## config.mk

```make
export PLATFORM = ihp-sg13g2
export DESIGN_NAME = return_addr_stack
export DESIGN_NICKNAME = d
export VERILOG_FILES = /design/src/rtl/return_addr_stack_pkg.sv /design/src/rtl/return_addr_stack_regfile.sv /design/src/rtl/return_addr_stack.sv
export SDC_FILE = /design/constraint.sdc
export NUM_CORES = 1
export LEC_CHECK = 0
export BUFFER_PORTS_ARGS = -buffer_cell sg13g2_buf_4
export CAP_MARGIN = 5
export CELL_PAD_IN_SITES_DETAIL_PLACEMENT = 0
export CELL_PAD_IN_SITES_GLOBAL_PLACEMENT = 2
export CORE_UTILIZATION = 41
export DETAILED_ROUTE_END_ITERATION = 6
export PLACE_DENSITY_LB_ADDON = 0.25
export SYNTH_ARGS = -nofsm -noshare
export SYNTH_HDL_FRONTEND = slang
export SYNTH_SLANG_ARGS = --single-unit
```

## constraint.sdc

```tcl
create_clock -name clk -period 1.4 [get_ports clk]
set_input_delay 0.42 -clock clk [delete_from_list [all_inputs] [get_ports clk]]
set_output_delay 0.42 -clock clk [all_outputs]
set_load 0.02 [all_outputs]
```

## src/rtl/return_addr_stack_pkg.sv

```systemverilog
// Shared types and width helpers for the return address stack.
package return_addr_stack_pkg;

    // Operation code, encoded as {push, pop}.
    typedef enum logic [1:0] {
        RAS_NONE    = 2'b00,
        RAS_POP     = 2'b01,
        RAS_PUSH    = 2'b10,
        RAS_REPLACE = 2'b11
    } ras_op_t;

    function automatic int unsigned ras_ptr_w(input int unsigned depth);
        return (depth > 1) ? $clog2(depth) : 1;
    endfunction

    function automatic int unsigned ras_cnt_w(input int unsigned depth);
        return $clog2(depth + 1);
    endfunction

endpackage

```

## src/rtl/return_addr_stack_regfile.sv

```systemverilog
// Stack storage: one synchronous write port, two asynchronous read ports.
module stack_regfile
    import return_addr_stack_pkg::*;
#(
    parameter int unsigned D_WIDTH = 34,
    parameter int unsigned DEPTH   = 8
) (
    input  logic                          clk,
    input  logic                          we,
    input  logic [ras_ptr_w(DEPTH)-1:0]   waddr,
    input  logic [D_WIDTH-1:0]            wdata,
    input  logic [ras_ptr_w(DEPTH)-1:0]   raddr_a,
    output logic [D_WIDTH-1:0]            rdata_a,
    input  logic [ras_ptr_w(DEPTH)-1:0]   raddr_b,
    output logic [D_WIDTH-1:0]            rdata_b
);

    logic [D_WIDTH-1:0] mem [DEPTH];

    // Array is intentionally not reset; occupancy tracking guards reads.
    always_ff @(posedge clk) begin
        if (we) begin
            mem[waddr] <= wdata;
        end
    end

    assign rdata_a = mem[raddr_a];
    assign rdata_b = mem[raddr_b];

endmodule

```

## src/rtl/return_addr_stack.sv

```systemverilog
// Parametrised call/return stack with push/pop/replace, occupancy
// tracking and sticky overflow/underflow errors.
module return_addr_stack
    import return_addr_stack_pkg::*;
#(
    parameter int unsigned IA_WIDTH     = 12,
    parameter int unsigned D_WIDTH      = 34,
    parameter int unsigned DEPTH        = 8,
    parameter int unsigned WRAP_ON_FULL = 0
) (
    input  logic                         clk,
    input  logic                         rst_i,
    input  logic                         push_i,
    input  logic                         pop_i,
    input  logic [D_WIDTH-1:0]           data_i,
    input  logic                         clear_err_i,
    output logic [D_WIDTH-1:0]           data_o,
    output logic [IA_WIDTH-1:0]          ret_addr_o,
    output logic [$clog2(DEPTH+1)-1:0]   count_o,
    output logic                         empty_o,
    output logic                         full_o,
    output logic                         overflow_o,
    output logic                         underflow_o
);

    localparam int unsigned PTR_W = ras_ptr_w(DEPTH);
    localparam int unsigned CNT_W = ras_cnt_w(DEPTH);
    localparam logic [CNT_W-1:0] CNT_MAX = CNT_W'(DEPTH);

    ras_op_t            op;
    logic [PTR_W-1:0]   ptr_q, ptr_d, top_ptr, below_ptr, wr_ptr;
    logic [CNT_W-1:0]   cnt_q, cnt_d;
    logic [D_WIDTH-1:0] data_q, data_d, rd_top, rd_below;
    logic               ovf_q, ovf_d, unf_q, unf_d;
    logic               empty_q, empty_d, full_q, full_d;
    logic               we, ovf_set, unf_set, is_empty, is_full;

    assign op        = ras_op_t'({push_i, pop_i});
    assign top_ptr   = ptr_q - PTR_W'(1);
    assign below_ptr = ptr_q - PTR_W'(2);
    assign is_empty  = (cnt_q == '0);
    assign is_full   = (cnt_q == CNT_MAX);

    stack_regfile #(
        .D_WIDTH (D_WIDTH),
        .DEPTH   (DEPTH)
    ) u_regfile (
        .clk     (clk),
        .we      (we),
        .waddr   (wr_ptr),
        .wdata   (data_i),
        .raddr_a (top_ptr),
        .rdata_a (rd_top),
        .raddr_b (below_ptr),
        .rdata_b (rd_below)
    );

    // Op decode and next-state; ptr_q always addresses the next free slot.
    always_comb begin
        ptr_d   = ptr_q;
        cnt_d   = cnt_q;
        data_d  = data_q;
        we      = 1'b0;
        wr_ptr  = ptr_q;
        ovf_set = 1'b0;
        unf_set = 1'b0;

        unique case (op)
            RAS_PUSH: begin
                if (!is_full) begin
                    we     = 1'b1;
                    ptr_d  = ptr_q + PTR_W'(1);
                    cnt_d  = cnt_q + CNT_W'(1);
                    data_d = data_i;
                end else begin
                    ovf_set = 1'b1;
                    if (WRAP_ON_FULL != 0) begin
                        we     = 1'b1;
                        ptr_d  = ptr_q + PTR_W'(1);
                        data_d = data_i;
                    end
                end
            end
            RAS_POP: begin
                if (!is_empty) begin
                    ptr_d  = top_ptr;
                    cnt_d  = cnt_q - CNT_W'(1);
                    data_d = (cnt_q == CNT_W'(1)) ? '0 : rd_below;
                end else begin
                    unf_set = 1'b1;
                end
            end
            RAS_REPLACE: begin
                we     = 1'b1;
                data_d = data_i;
                if (!is_empty) begin
                    wr_ptr = top_ptr;
                end else begin
                    ptr_d = ptr_q + PTR_W'(1);
                    cnt_d = cnt_q + CNT_W'(1);
                end
            end
            default: ;
        endcase

        // Set beats a simultaneous clear.
        ovf_d   = ovf_set | (ovf_q & ~clear_err_i);
        unf_d   = unf_set | (unf_q & ~clear_err_i);
        empty_d = (cnt_d == '0);
        full_d  = (cnt_d == CNT_MAX);
    end

    always_ff @(posedge clk or posedge rst_i) begin
        if (rst_i) begin
            ptr_q   <= '0;
            cnt_q   <= '0;
            data_q  <= '0;
            ovf_q   <= 1'b0;
            unf_q   <= 1'b0;
            empty_q <= 1'b1;
            full_q  <= 1'b0;
        end else begin
            ptr_q   <= ptr_d;
            cnt_q   <= cnt_d;
            data_q  <= data_d;
            ovf_q   <= ovf_d;
            unf_q   <= unf_d;
            empty_q <= empty_d;
            full_q  <= full_d;
        end
    end

    assign data_o      = data_q;
    assign ret_addr_o  = data_q[IA_WIDTH-1:0];
    assign count_o     = cnt_q;
    assign empty_o     = empty_q;
    assign full_o      = full_q;
    assign overflow_o  = ovf_q;
    assign underflow_o = unf_q;

`ifndef SYNTHESIS
    always @(posedge clk) begin
        if (!rst_i) begin
            assert (cnt_q <= CNT_MAX) else $error("occupancy above DEPTH");
            assert (!(full_q && empty_q)) else $error("full and empty together");
            assert (empty_q || data_q == rd_top) else $error("data_o differs from stored top");
        end
    end
`endif

endmodule
```

==> results of run 1 <==
-- worst paths after layout --
check | slack (ps) | start | to | cells after the start
min | 310 | data_i[31] | data_o[31]$_DFFE_PP0P_ | 3
max reg2reg | -50 | count_o[2]$_DFF_PP0_ | u_regfile.mem[6][9]$_DFFE_PP_ | 8
max in group asynchronous | 550 | rst_i | data_o[3]$_DFFE_PP0P_ | 3
min reg2reg | 310 | underflow_o$_DFF_PP0_ | underflow_o$_DFF_PP0_ | 2
max | -50 | count_o[2]$_DFF_PP0_ | u_regfile.mem[6][9]$_DFFE_PP_ | 8
min in group asynchronous | 530 | rst_i | data_o[23]$_DFFE_PP0P_ | 2
-- stage by stage --
stage               util [%]  total power, uW  cell area (sq um)  hold WS [ps]
floorplan                  -            27480              29040         296.8
global placement       48.81            30990              31680         288.0
detailed placement     48.82            31170              31690         307.6
CTS                    52.30            38640              33950         271.9
global route           52.60            40200              34140         251.3
finish                 52.60            38500              34140         306.7
-- cell families after synthesis --
| family | count (synthesis) |
|---|---|
| AO/OA/AOI/OAI | 156 |
| XOR/XNOR | 4 |
| buffers and inverters | 142 |
| flip-flops | 317 |
| multiplexers | 342 |
| other | 1 |
| AND/OR/NAND/NOR | 110 |
-- registers in the layout, summed over array words and instances (netlist names) --
register	count
empty_o	1
full_o	1
u_regfile.mem	272
underflow_o	1
overflow_o	1
ptr_q	3
data_o	34
count_o	4
-- area by class of cell --
type | count | area share [%]
flip-flops and latches | 317 | 45.49
tie cells | 272 | 5.782
multi-input cells | 612 | 28.72
repair buffers | 337 | 13.82
inverters | 11 | 0.1807
clock buffers | 50 | 6.005
-- critical path, cell delays in order (launching register included) --
cell,delay (ps)
dfrbpq_2,180
or4_1,250
buf_1,110
a21o_1,120
a21oi_2,110
and3_1,180
buf_4,120
buf_2,90
mux2_1,150
-- synth_stat cells, drive strengths merged, types with 3 or more instances --
cell type,count
nor3,5
nand3,14
a22oi,49
o21ai,52
and2,5
nand2,7
mux4,48
mux2,294
dfrbpq,317
xnor2,3
a21oi,43
or2,3
nor2b,38
nand3b,3
nor2,22
buf,131
a221oi,10
nand2b,7
inv,11
-- power groups by stage --
stage	sequential, uW	combinational, uW	clock, uW
CTS	19700	11600	7350
detailed placement	19800	11400	0
floorplan	19400	8110	0
global placement	19700	11300	0
finish	19700	11500	7290
global route	20000	12500	7690
-- layer usage --
layer / GRT usage (%) / up-vias / routed length [um]
Metal2: 18.20 / 4145 / 26870
Metal1: - / 4966 / -
Metal3: 13.16 / 65 / 23350
Metal5: 0 / - / 0
Metal4: 0.1003 / 0 / 481
-- repair_timing --
| item | CTS | global route |
|---|---|---|
| setup endpoints to repair | 105 | 307 |
| gates resized for setup | 19 | 17 |
| pin swaps | 6 | 6 |
| setup buffers | 9 | 13 |
| hold buffers | 0 | 0 |
| endpoints found under the hold margin | 0 | 0 |
==> metrics.csv, run 1 <==
metric,value,unit
xor/xnor share of the synthesized area,0.2145,%
failing checks,negative setup slack,
Core Region,0.06492,sq mm
Final min period,1453,ps
final worst slack,-52.56,ps
Critical Path End Type,flip-flop,
initial antenna violation count,0,
clock sink count,317,
tap cells,0,
clk buf depth,3,
Int Pwr,29970,uW
first-pass GRT wire length,76.55,mm
pre-CTS setup slack,-189.7,ps
unrepaired setup endpoints after global routing,true,
initial core utilization,41.70,%
data required time of the worst path,1590,ps
Synth area leader,dfrbpq_1,
synthesized area per cell,25.25,sq um
final hold violation count,0,
worst-skew pair later-pin latency,310,ps
H-tree Lvls,3,
worst min-delay path category,in -> reg,
CTS buffer count,49,
largest family of logic cells by synthesized area,multiplexers,
row cnt,67,
fmax,688.4,MHz
total congestion overflow,0,
Gate power share,30.0,%
Final Setup Violations,172,
total routing usage reported by global routing,7.753,%
share of post-route cells with drive strength above 1,17.89,%
Synth Cell Area,0.02707,sq mm
"Cell Count, Final, Fillers Out",1599,
Remaining DRCs,0,
outcome,"complete, but fails checks",
top cell type's share of synthesized area,57.37,%
Startpoint Class,flip-flop,
Fill cells,3404,
max-capacitance violation count,0,
die area,0.08524,sq mm
Clock Skews,13.54,ps
WL per Instance,31.70,um
Max Fanout on Critical Path,4,
max-fanout violation count,0,
fin nets,1639,
fin. max-slew vios,0,
Post-Syn Instances,1072,
# IOs,93,
simple-gate share of the synthesized area,3.639,%
placed insts,1529,
Area Overhead vs Synth,26.12,%
DR vias/cell,5.739,
switching pwr,8528,uW
clock-pin slew on the worst setup and hold paths,30,ps
top post-synthesis cells by area,"dfrbpq_1, mux2_1, mux4_1, buf_8, a22oi_1",
largest net degree at the start of global routing,9,
mux cell area share after synthesis,26.46,%
post-DP HPWL,38.06,mm
DIE HEIGHT,292.0,um
Clk network pwr share,18.9,%
number of global-route vias before repair,10241,
first drt pass iteration count,4,
antenna-violating nets left,0,
CTS tree,built,
sw frac,22.15,%
# diodes,0,
period utilisation layout,103.8,%
PD cells,1127,mW/mm^2
I/O Buffers,92,
top_reg_cell synth,dfrbpq_1,
setup_tns,-4492,ps
Seq pwr share,51.1,%
complex-gate fraction of the synthesized area,5.797,%
root buf cell,buf_8,
Pleak,2.203,uW
Arrival @ worst endpoint,1640,ps
"commonest cells after routing, fill and taps aside","dfrbpq_1, mux2_1, tiehi",
Final GP Congestion,0.4766,
Synth Warn #,1,
post-synthesis sequential area ratio,57.37,%
Die X,292.0,um
Worst IR Drop VDD,30.36,mV
"Distinct cells, synth",32,
#FFs+latches synth,317,
final wirelength,50.69,mm
Worst Tran Pin Value,256.4,ps
"most common cell after layout, fill and taps aside",dfrbpq_1,
vias post-DR,9176,
initial drt markers,289,
Seq. cell area,0.01553,sq mm
multi-input logic area,0.009805,sq mm
WS Path Type,reg -> reg,
slew margin rel.,89.78,%
No activity file was read; power rests on OpenSTA's default activity.
==> run 2, diff against run 1 <==
--- a/config.mk
+++ b/config.mk
@@ -9,7 +9,7 @@
 export CAP_MARGIN = 5
 export CELL_PAD_IN_SITES_DETAIL_PLACEMENT = 0
 export CELL_PAD_IN_SITES_GLOBAL_PLACEMENT = 2
-export CORE_UTILIZATION = 41
+export CORE_UTILIZATION = 25
 export DETAILED_ROUTE_END_ITERATION = 6
 export PLACE_DENSITY_LB_ADDON = 0.25
 export SYNTH_ARGS = -nofsm -noshare
==> run 2 against run 1 <==
  * The run still ends with negative setup slack unresolved
  * Largest cell class unchanged
  * Critical path depth is 1 higher
  * Sequential share of layout area fell by 0.80 points
  * First-iteration DRC count grew 0.35%
  * Combinational power about the same
  * Worst setup slack gained 5.5 ps
  * Core utilization fell by 20 points
==> metrics.csv, run 2 (same netlist as run 1, synthesis figures left out) <==
metric,value,unit,change
root buf cell,buf_16,,
Clock Skews,3.825,ps,-9.711 ps
die area,0.1326,sq mm,+55%
PD cells,1134,mW/mm^2,+0.58%
# diodes,0,,unchanged
total congestion overflow,0,,unchanged
WS Path Type,reg -> reg,,
vias post-DR,9071,,-1.1%
H-tree Lvls,3,,unchanged
max reg flops,272,,unchanged
failing checks,negative setup slack,,
fmax,691.0,MHz,+0.38%
initial antenna violation count,0,,unchanged
Area Overhead vs Synth,28.40,%,
DR vias/cell,5.687,,-0.90%
Final Setup Violations,58,,-66%
Max Fanout on Critical Path,4,,unchanged
max-fanout violation count,0,,unchanged
I/O Buffers,92,,unchanged
Final min period,1447,ps,-5.466 ps
first-pass GRT wire length,81.12,mm,+6.0%
Pleak,4.789,uW,+120%
worst-skew pair later-pin latency,270,ps,-40 ps
outcome,"complete, but fails checks",,
max-capacitance violation count,0,,unchanged
fin nets,1635,,-0.24%
# IOs,93,,unchanged
worst min-delay path category,reg -> reg,,
Worst IR Drop VDD,12.67,mV,-58%
Critical Path End Type,flip-flop,,
"most common cell after layout, fill and taps aside",dfrbpq_1,,
Die X,364.1,um,+25%
placed insts,1527,,-0.13%
"Core Util, Final",32.52,%,-20 points
initial drt markers,290,,+0.35%
Arrival @ worst endpoint,1600,ps,-40 ps
WL per Instance,34.36,um,+8.4%
antenna-violating nets left,0,,unchanged
row cnt,86,,+28%
initial core utilization,25.33,%,-16 points
Remaining DRCs,0,,unchanged
CTS buffer count,49,,unchanged
Final GP Congestion,0.4872,,+2.2%
period utilisation layout,103.4,%,-0.39 points
post-DP HPWL,40.70,mm,+6.9%
clock-pin slew on the worst setup and hold paths,20,ps,about the same
unrepaired setup endpoints after global routing,true,,
fin. max-slew vios,0,,unchanged
total routing usage reported by global routing,5.419,%,-2.3 points
Startpoint Class,flip-flop,,
data required time of the worst path,1550,ps,-40 ps
clock sink count,317,,unchanged
largest net degree at the start of global routing,9,,unchanged
setup_tns,-1052,ps,+3440 ps
DIE HEIGHT,364.1,um,+25%
final worst slack,-47.09,ps,+5.466 ps
final wirelength,54.80,mm,+8.1%
Worst Tran Pin Value,294.2,ps,+37.80 ps
first drt pass iteration count,4,,unchanged
clk buf depth,3,,unchanged
CTS tree,built,,
slew margin rel.,88.27,%,-1.5 points
"Most flops, register",u_regfile.mem,,
final hold violation count,0,,unchanged
tap cells,0,,unchanged
"commonest cells after routing, fill and taps aside","dfrbpq_1, mux2_1, tiehi",,
number of global-route vias before repair,10412,,+1.7%
Core Region,0.1069,sq mm,+65%
share of post-route cells with drive strength above 1,18.06,%,+0.17 points
"Cell Count, Final, Fillers Out",1595,,-0.25%
## run 2: worst max-delay path, cell delays in order, from the launching register on
cell,delay [ps]
dfrbpq_2,180
or4_1,280
buf_2,110
a21oi_2,60
a22oi_1,80
buf_1,100
nor3_2,90
buf_2,140
buf_2,110
mux2_1,160
## run 2: final cells by class
type	count	area (sq um)
Sequential cell	317	15540
Inverter	11	61.69
Fill cell	6730	72130
Tie cell	272	1974
Timing Repair Buffer	333	5118
Multi-Input combinational cell	612	9823
Clock buffer	50	2246
## run 2: routing by layer
layer	global-route usage [%]	wire [um]
Metal2	11.77	27050
Metal3	9.997	27620
Metal4	0	130
Metal5	0	0
## run 2: final timing paths
kind | from | to | slack, ps | cells after the start
worst max-delay path | count_o[2]$_DFF_PP0_ | u_regfile.mem[1][20]$_DFFE_PP_ | -50 | 9
worst min-delay path | underflow_o$_DFF_PP0_ | underflow_o$_DFF_PP0_ | 300 | 2
worst max register to register | count_o[2]$_DFF_PP0_ | u_regfile.mem[1][20]$_DFFE_PP_ | -50 | 9
worst min register to register | underflow_o$_DFF_PP0_ | underflow_o$_DFF_PP0_ | 300 | 2
max in group asynchronous | rst_i | data_o[10]$_DFFE_PP0P_ | 650 | 4
min in group asynchronous | rst_i | data_o[29]$_DFFE_PP0P_ | 460 | 2
## run 2: report_power, final
part / switching [uW] / total (uW) / internal [uW]
clock network: 2800 / 7950 / 5150
logic: 4470 / 11800 / 7340
registers: 1490 / 19700 / 18200
## run 2: through the flow
stage | total power (uW) | cell area [sq um] | hold slack, ps | worst slack, ps
after detailed placement | 31250 | 31620 | 300.3 | -221.5
after global routing | 41310 | 34760 | 285.9 | -112.0
after global placement | 31210 | 31620 | 294.3 | -204.0
after floorplan | 27480 | 29040 | 296.8 | 32.36
final | 39420 | 34760 | 304.9 | -47.09
after CTS | 39490 | 34160 | 279.9 | -19.84
## run 2: repair_timing
item,CTS,global route
pin swaps,8,12
setup endpoints to repair,209,287
hold buffers,0,0
setup buffers,7,12
resized for setup,22,51
==> run 3, diff against run 2 <==
--- a/config.mk
+++ b/config.mk
@@ -9,6 +9,7 @@
 export CAP_MARGIN = 5
 export CELL_PAD_IN_SITES_DETAIL_PLACEMENT = 0
 export CELL_PAD_IN_SITES_GLOBAL_PLACEMENT = 2
+export CORE_MARGIN = 25
 export CORE_UTILIZATION = 25
 export DETAILED_ROUTE_END_ITERATION = 6
 export PLACE_DENSITY_LB_ADDON = 0.25
==> run 3 against run 2 <==
  * The flow still finishes with violations (negative setup slack)
  * Cell count unchanged
  * Via count decreased by 0.13%
  * Global-route usage decreased by 0.34 points
  * Largest cell class unchanged
==> metrics.csv, run 3 (same netlist as run 1, synthesis figures left out) <==
metric,value,unit,change
placed insts,1531,,+0.26%
fmax,702.1,MHz,+1.6%
Gate power share,30.0,%,about the same
worst-skew pair later-pin latency,280,ps,about the same
Top delay family on crit path,buffers and inverters,,
max-fanout violation count,0,,unchanged
HP Start,underflow_o$_DFF_PP0_,,
Arrival @ worst endpoint,1580,ps,-20 ps
final worst slack,-24.33,ps,+22.76 ps
RR Endpoint,u_regfile.mem[5][12]$_DFFE_PP_,,
Seq pwr share,49.8,%,about the same
worst reg2reg setup slack,-20,ps,+20 ps
root buf cell,buf_16,,
max-capacitance violation count,0,,unchanged
Final Setup Violations,27,,-53%
die area,0.1437,sq mm,+8.4%
CTS Hold Bufs,0,,unchanged
Startpoint Class,flip-flop,,
max reg flops,272,,unchanged
Clock Skews,5.860,ps,+2.036 ps
first-pass GRT wire length,82.15,mm,+1.3%
DIE HEIGHT,379.1,um,+4.1%
slew margin rel.,86.49,%,-1.8 points
total congestion overflow,0,,unchanged
number of global-route vias before repair,10381,,-0.30%
CP max-delay cell,dfrbpq_2,,
I/O Buffers,92,,unchanged
unrepaired setup endpoints after global routing,true,,
period utilisation layout,101.7,%,-1.6 points
post-DP HPWL,41.37,mm,+1.6%
Clk network pwr share,20.1,%,about the same
row cnt,86,,unchanged
CTS tree,built,,
worst r2r src,count_o[3]$_DFF_PP0_,,
clk buf depth,3,,unchanged
Die X,379.1,um,+4.1%
PD cells,1138,mW/mm^2,+0.38%
H-tree Lvls,3,,unchanged
hold path depth,2,,unchanged
final wirelength,55.60,mm,+1.4%
total routing usage reported by global routing,5.080,%,-0.34 points
Worst Tran Pin Value,338.8,ps,+44.67 ps
initial drt markers,292,,+0.69%
clock-pin slew on the worst setup and hold paths,20,ps,about the same
final hold violation count,0,,unchanged
outcome,"complete, but fails checks",,
Fill cells,6716,,-0.21%
"Core Util, Final",32.50,%,about the same
antenna-violating nets left,0,,unchanged
"Most flops, register",u_regfile.mem,,
"most common cell after layout, fill and taps aside",dfrbpq_1,,
R2R depth,10,,+1
WS Path Type,reg -> reg,,
Critical Path End Type,flip-flop,,
Worst IR Drop VDD,11.25,mV,-11%
share of post-route cells with drive strength above 1,17.87,%,-0.19 points
largest net degree at the start of global routing,9,,unchanged
Int Pwr,30630,uW,about the same
# diodes,0,,unchanged
fin nets,1635,,unchanged
"Cell Count, Final, Fillers Out",1595,,unchanged
Final min period,1424,ps,-22.76 ps
Core Region,0.1067,sq mm,-0.15%
tap cells,0,,unchanged
Remaining DRCs,0,,unchanged
worst min-delay path category,reg -> reg,,
CTS buffer count,49,,unchanged
WL per Instance,34.86,um,+1.4%
Area Overhead vs Synth,28.11,%,
Min-Delay Endpoint,underflow_o$_DFF_PP0_,,
initial core utilization,25.37,%,+0.037 points
total power,39480,uW,+0.16%
sw frac,22.41,%,+0.18 points
fin. max-slew vios,0,,unchanged
Max Fanout on Critical Path,8,,+4
clock sink count,317,,unchanged
vias post-DR,9059,,-0.13%
Final GP Congestion,0.4926,,+1.1%
first drt pass iteration count,4,,unchanged
DR vias/cell,5.680,,-0.13%
data required time of the worst path,1550,ps,about the same
"commonest cells after routing, fill and taps aside","dfrbpq_1, mux2_1, tiehi",,
Pleak,4.778,uW,-0.23%
initial antenna violation count,0,,unchanged
cells along the critical path,buf_2 > nor4_2 > nor2_1 > buf_2 > a22oi_1 > nand3b_1 > buf_4 > buf_16 > buf_16 > mux2_1,,
# IOs,93,,unchanged
Critical Path Max Stage Delay,180,ps,-100 ps
failing checks,negative setup slack,,
switching pwr,8846,uW,+0.97%
Buf/Inv on CP,5,,+1
-- run 3: cell count changes in the layout (fill, tap and decap cells not counted), moves of 2 or more --
cell / delta
buf_2: +10
buf_8: -6
buf_1: -3
buf_4: -2
nand2_1: +2
nand2_2: -2
-- run 3: power by group through the flow --
stage	registers, uW	clock network [uW]	logic, uW
2_1_floorplan	19400	0	8110
3_3_place_gp	19800	0	11600
3_5_place_dp	19800	0	11600
4_1_cts	19700	8090	11700
5_1_grt	20100	8430	12900
6_report	19700	7950	11900
-- run 3: worst max path at each step --
stage                     cells past startpoint                  from                        endpoint  slack (ps)
after floorplan                               9  count_o[2]$_DFF_PP0_  u_regfile.mem[6][10]$_DFFE_PP_          30
after global placement                        9                 pop_i   u_regfile.mem[1][5]$_DFFE_PP_        -280
after detailed placement                      9                 pop_i   u_regfile.mem[1][7]$_DFFE_PP_        -220
after CTS                                     8  count_o[1]$_DFF_PP0_   u_regfile.mem[1][1]$_DFFE_PP_         -20
after global routing                         10  count_o[0]$_DFF_PP0_   u_regfile.mem[5][8]$_DFFE_PP_        -100
final                                        10  count_o[3]$_DFF_PP0_  u_regfile.mem[5][12]$_DFFE_PP_         -20
-- run 3: worst min-delay path, stage by stage, from the launching register on --
cell,delay (ps)
dfrbpq_1,180
nand2_1,50
o21ai_1,40
-- run 3: cell type report --
cell class	count	area (sq um)	share of cell area, %
inverters	11	61.69	0.1779
tie cells	272	1974	5.692
multi-input cells	612	9803	28.27
clock buffers	50	2246	6.477
repair buffers	333	5062	14.60
flip-flops and latches	317	15530	44.79
-- run 3: repair_timing --
item / 4_1_cts / 5_1_grt
gates resized for setup: 3 / 53
endpoints found under the setup margin: 110 / 284
setup buffers: 3 / 11
pin swaps: 4 / 5
hold endpoints to repair: 0 / 0
-- run 3: routing by layer --
| metal | wire (um) | track usage, % | vias up |
|---|---|---|---|
| Metal5 | 0 | 0 | - |
| Metal1 | - | - | 4972 |
| Metal4 | 111 | 0.01466 | 0 |
| Metal2 | 27340 | 11.00 | 4069 |
| Metal3 | 28150 | 9.408 | 18 |
-- run 3: stage by stage --
| stage | area [sq um] | worst slack, ps | hold WS [ps] | TNS [ps] |
|---|---|---|---|---|
| 2_1_floorplan | 29040 | 32.36 | 296.8 | 0 |
| 4_1_cts | 34000 | -22.93 | 283.1 | -333.1 |
| 3_3_place_gp | 31700 | -278.9 | 295.9 | -39600 |
| 3_5_place_dp | 31700 | -215.7 | 308.1 | -36310 |
| 5_1_grt | 34680 | -103.8 | 281.8 | -9337 |
| 6_report | 34680 | -24.33 | 305.3 | -326.1 |
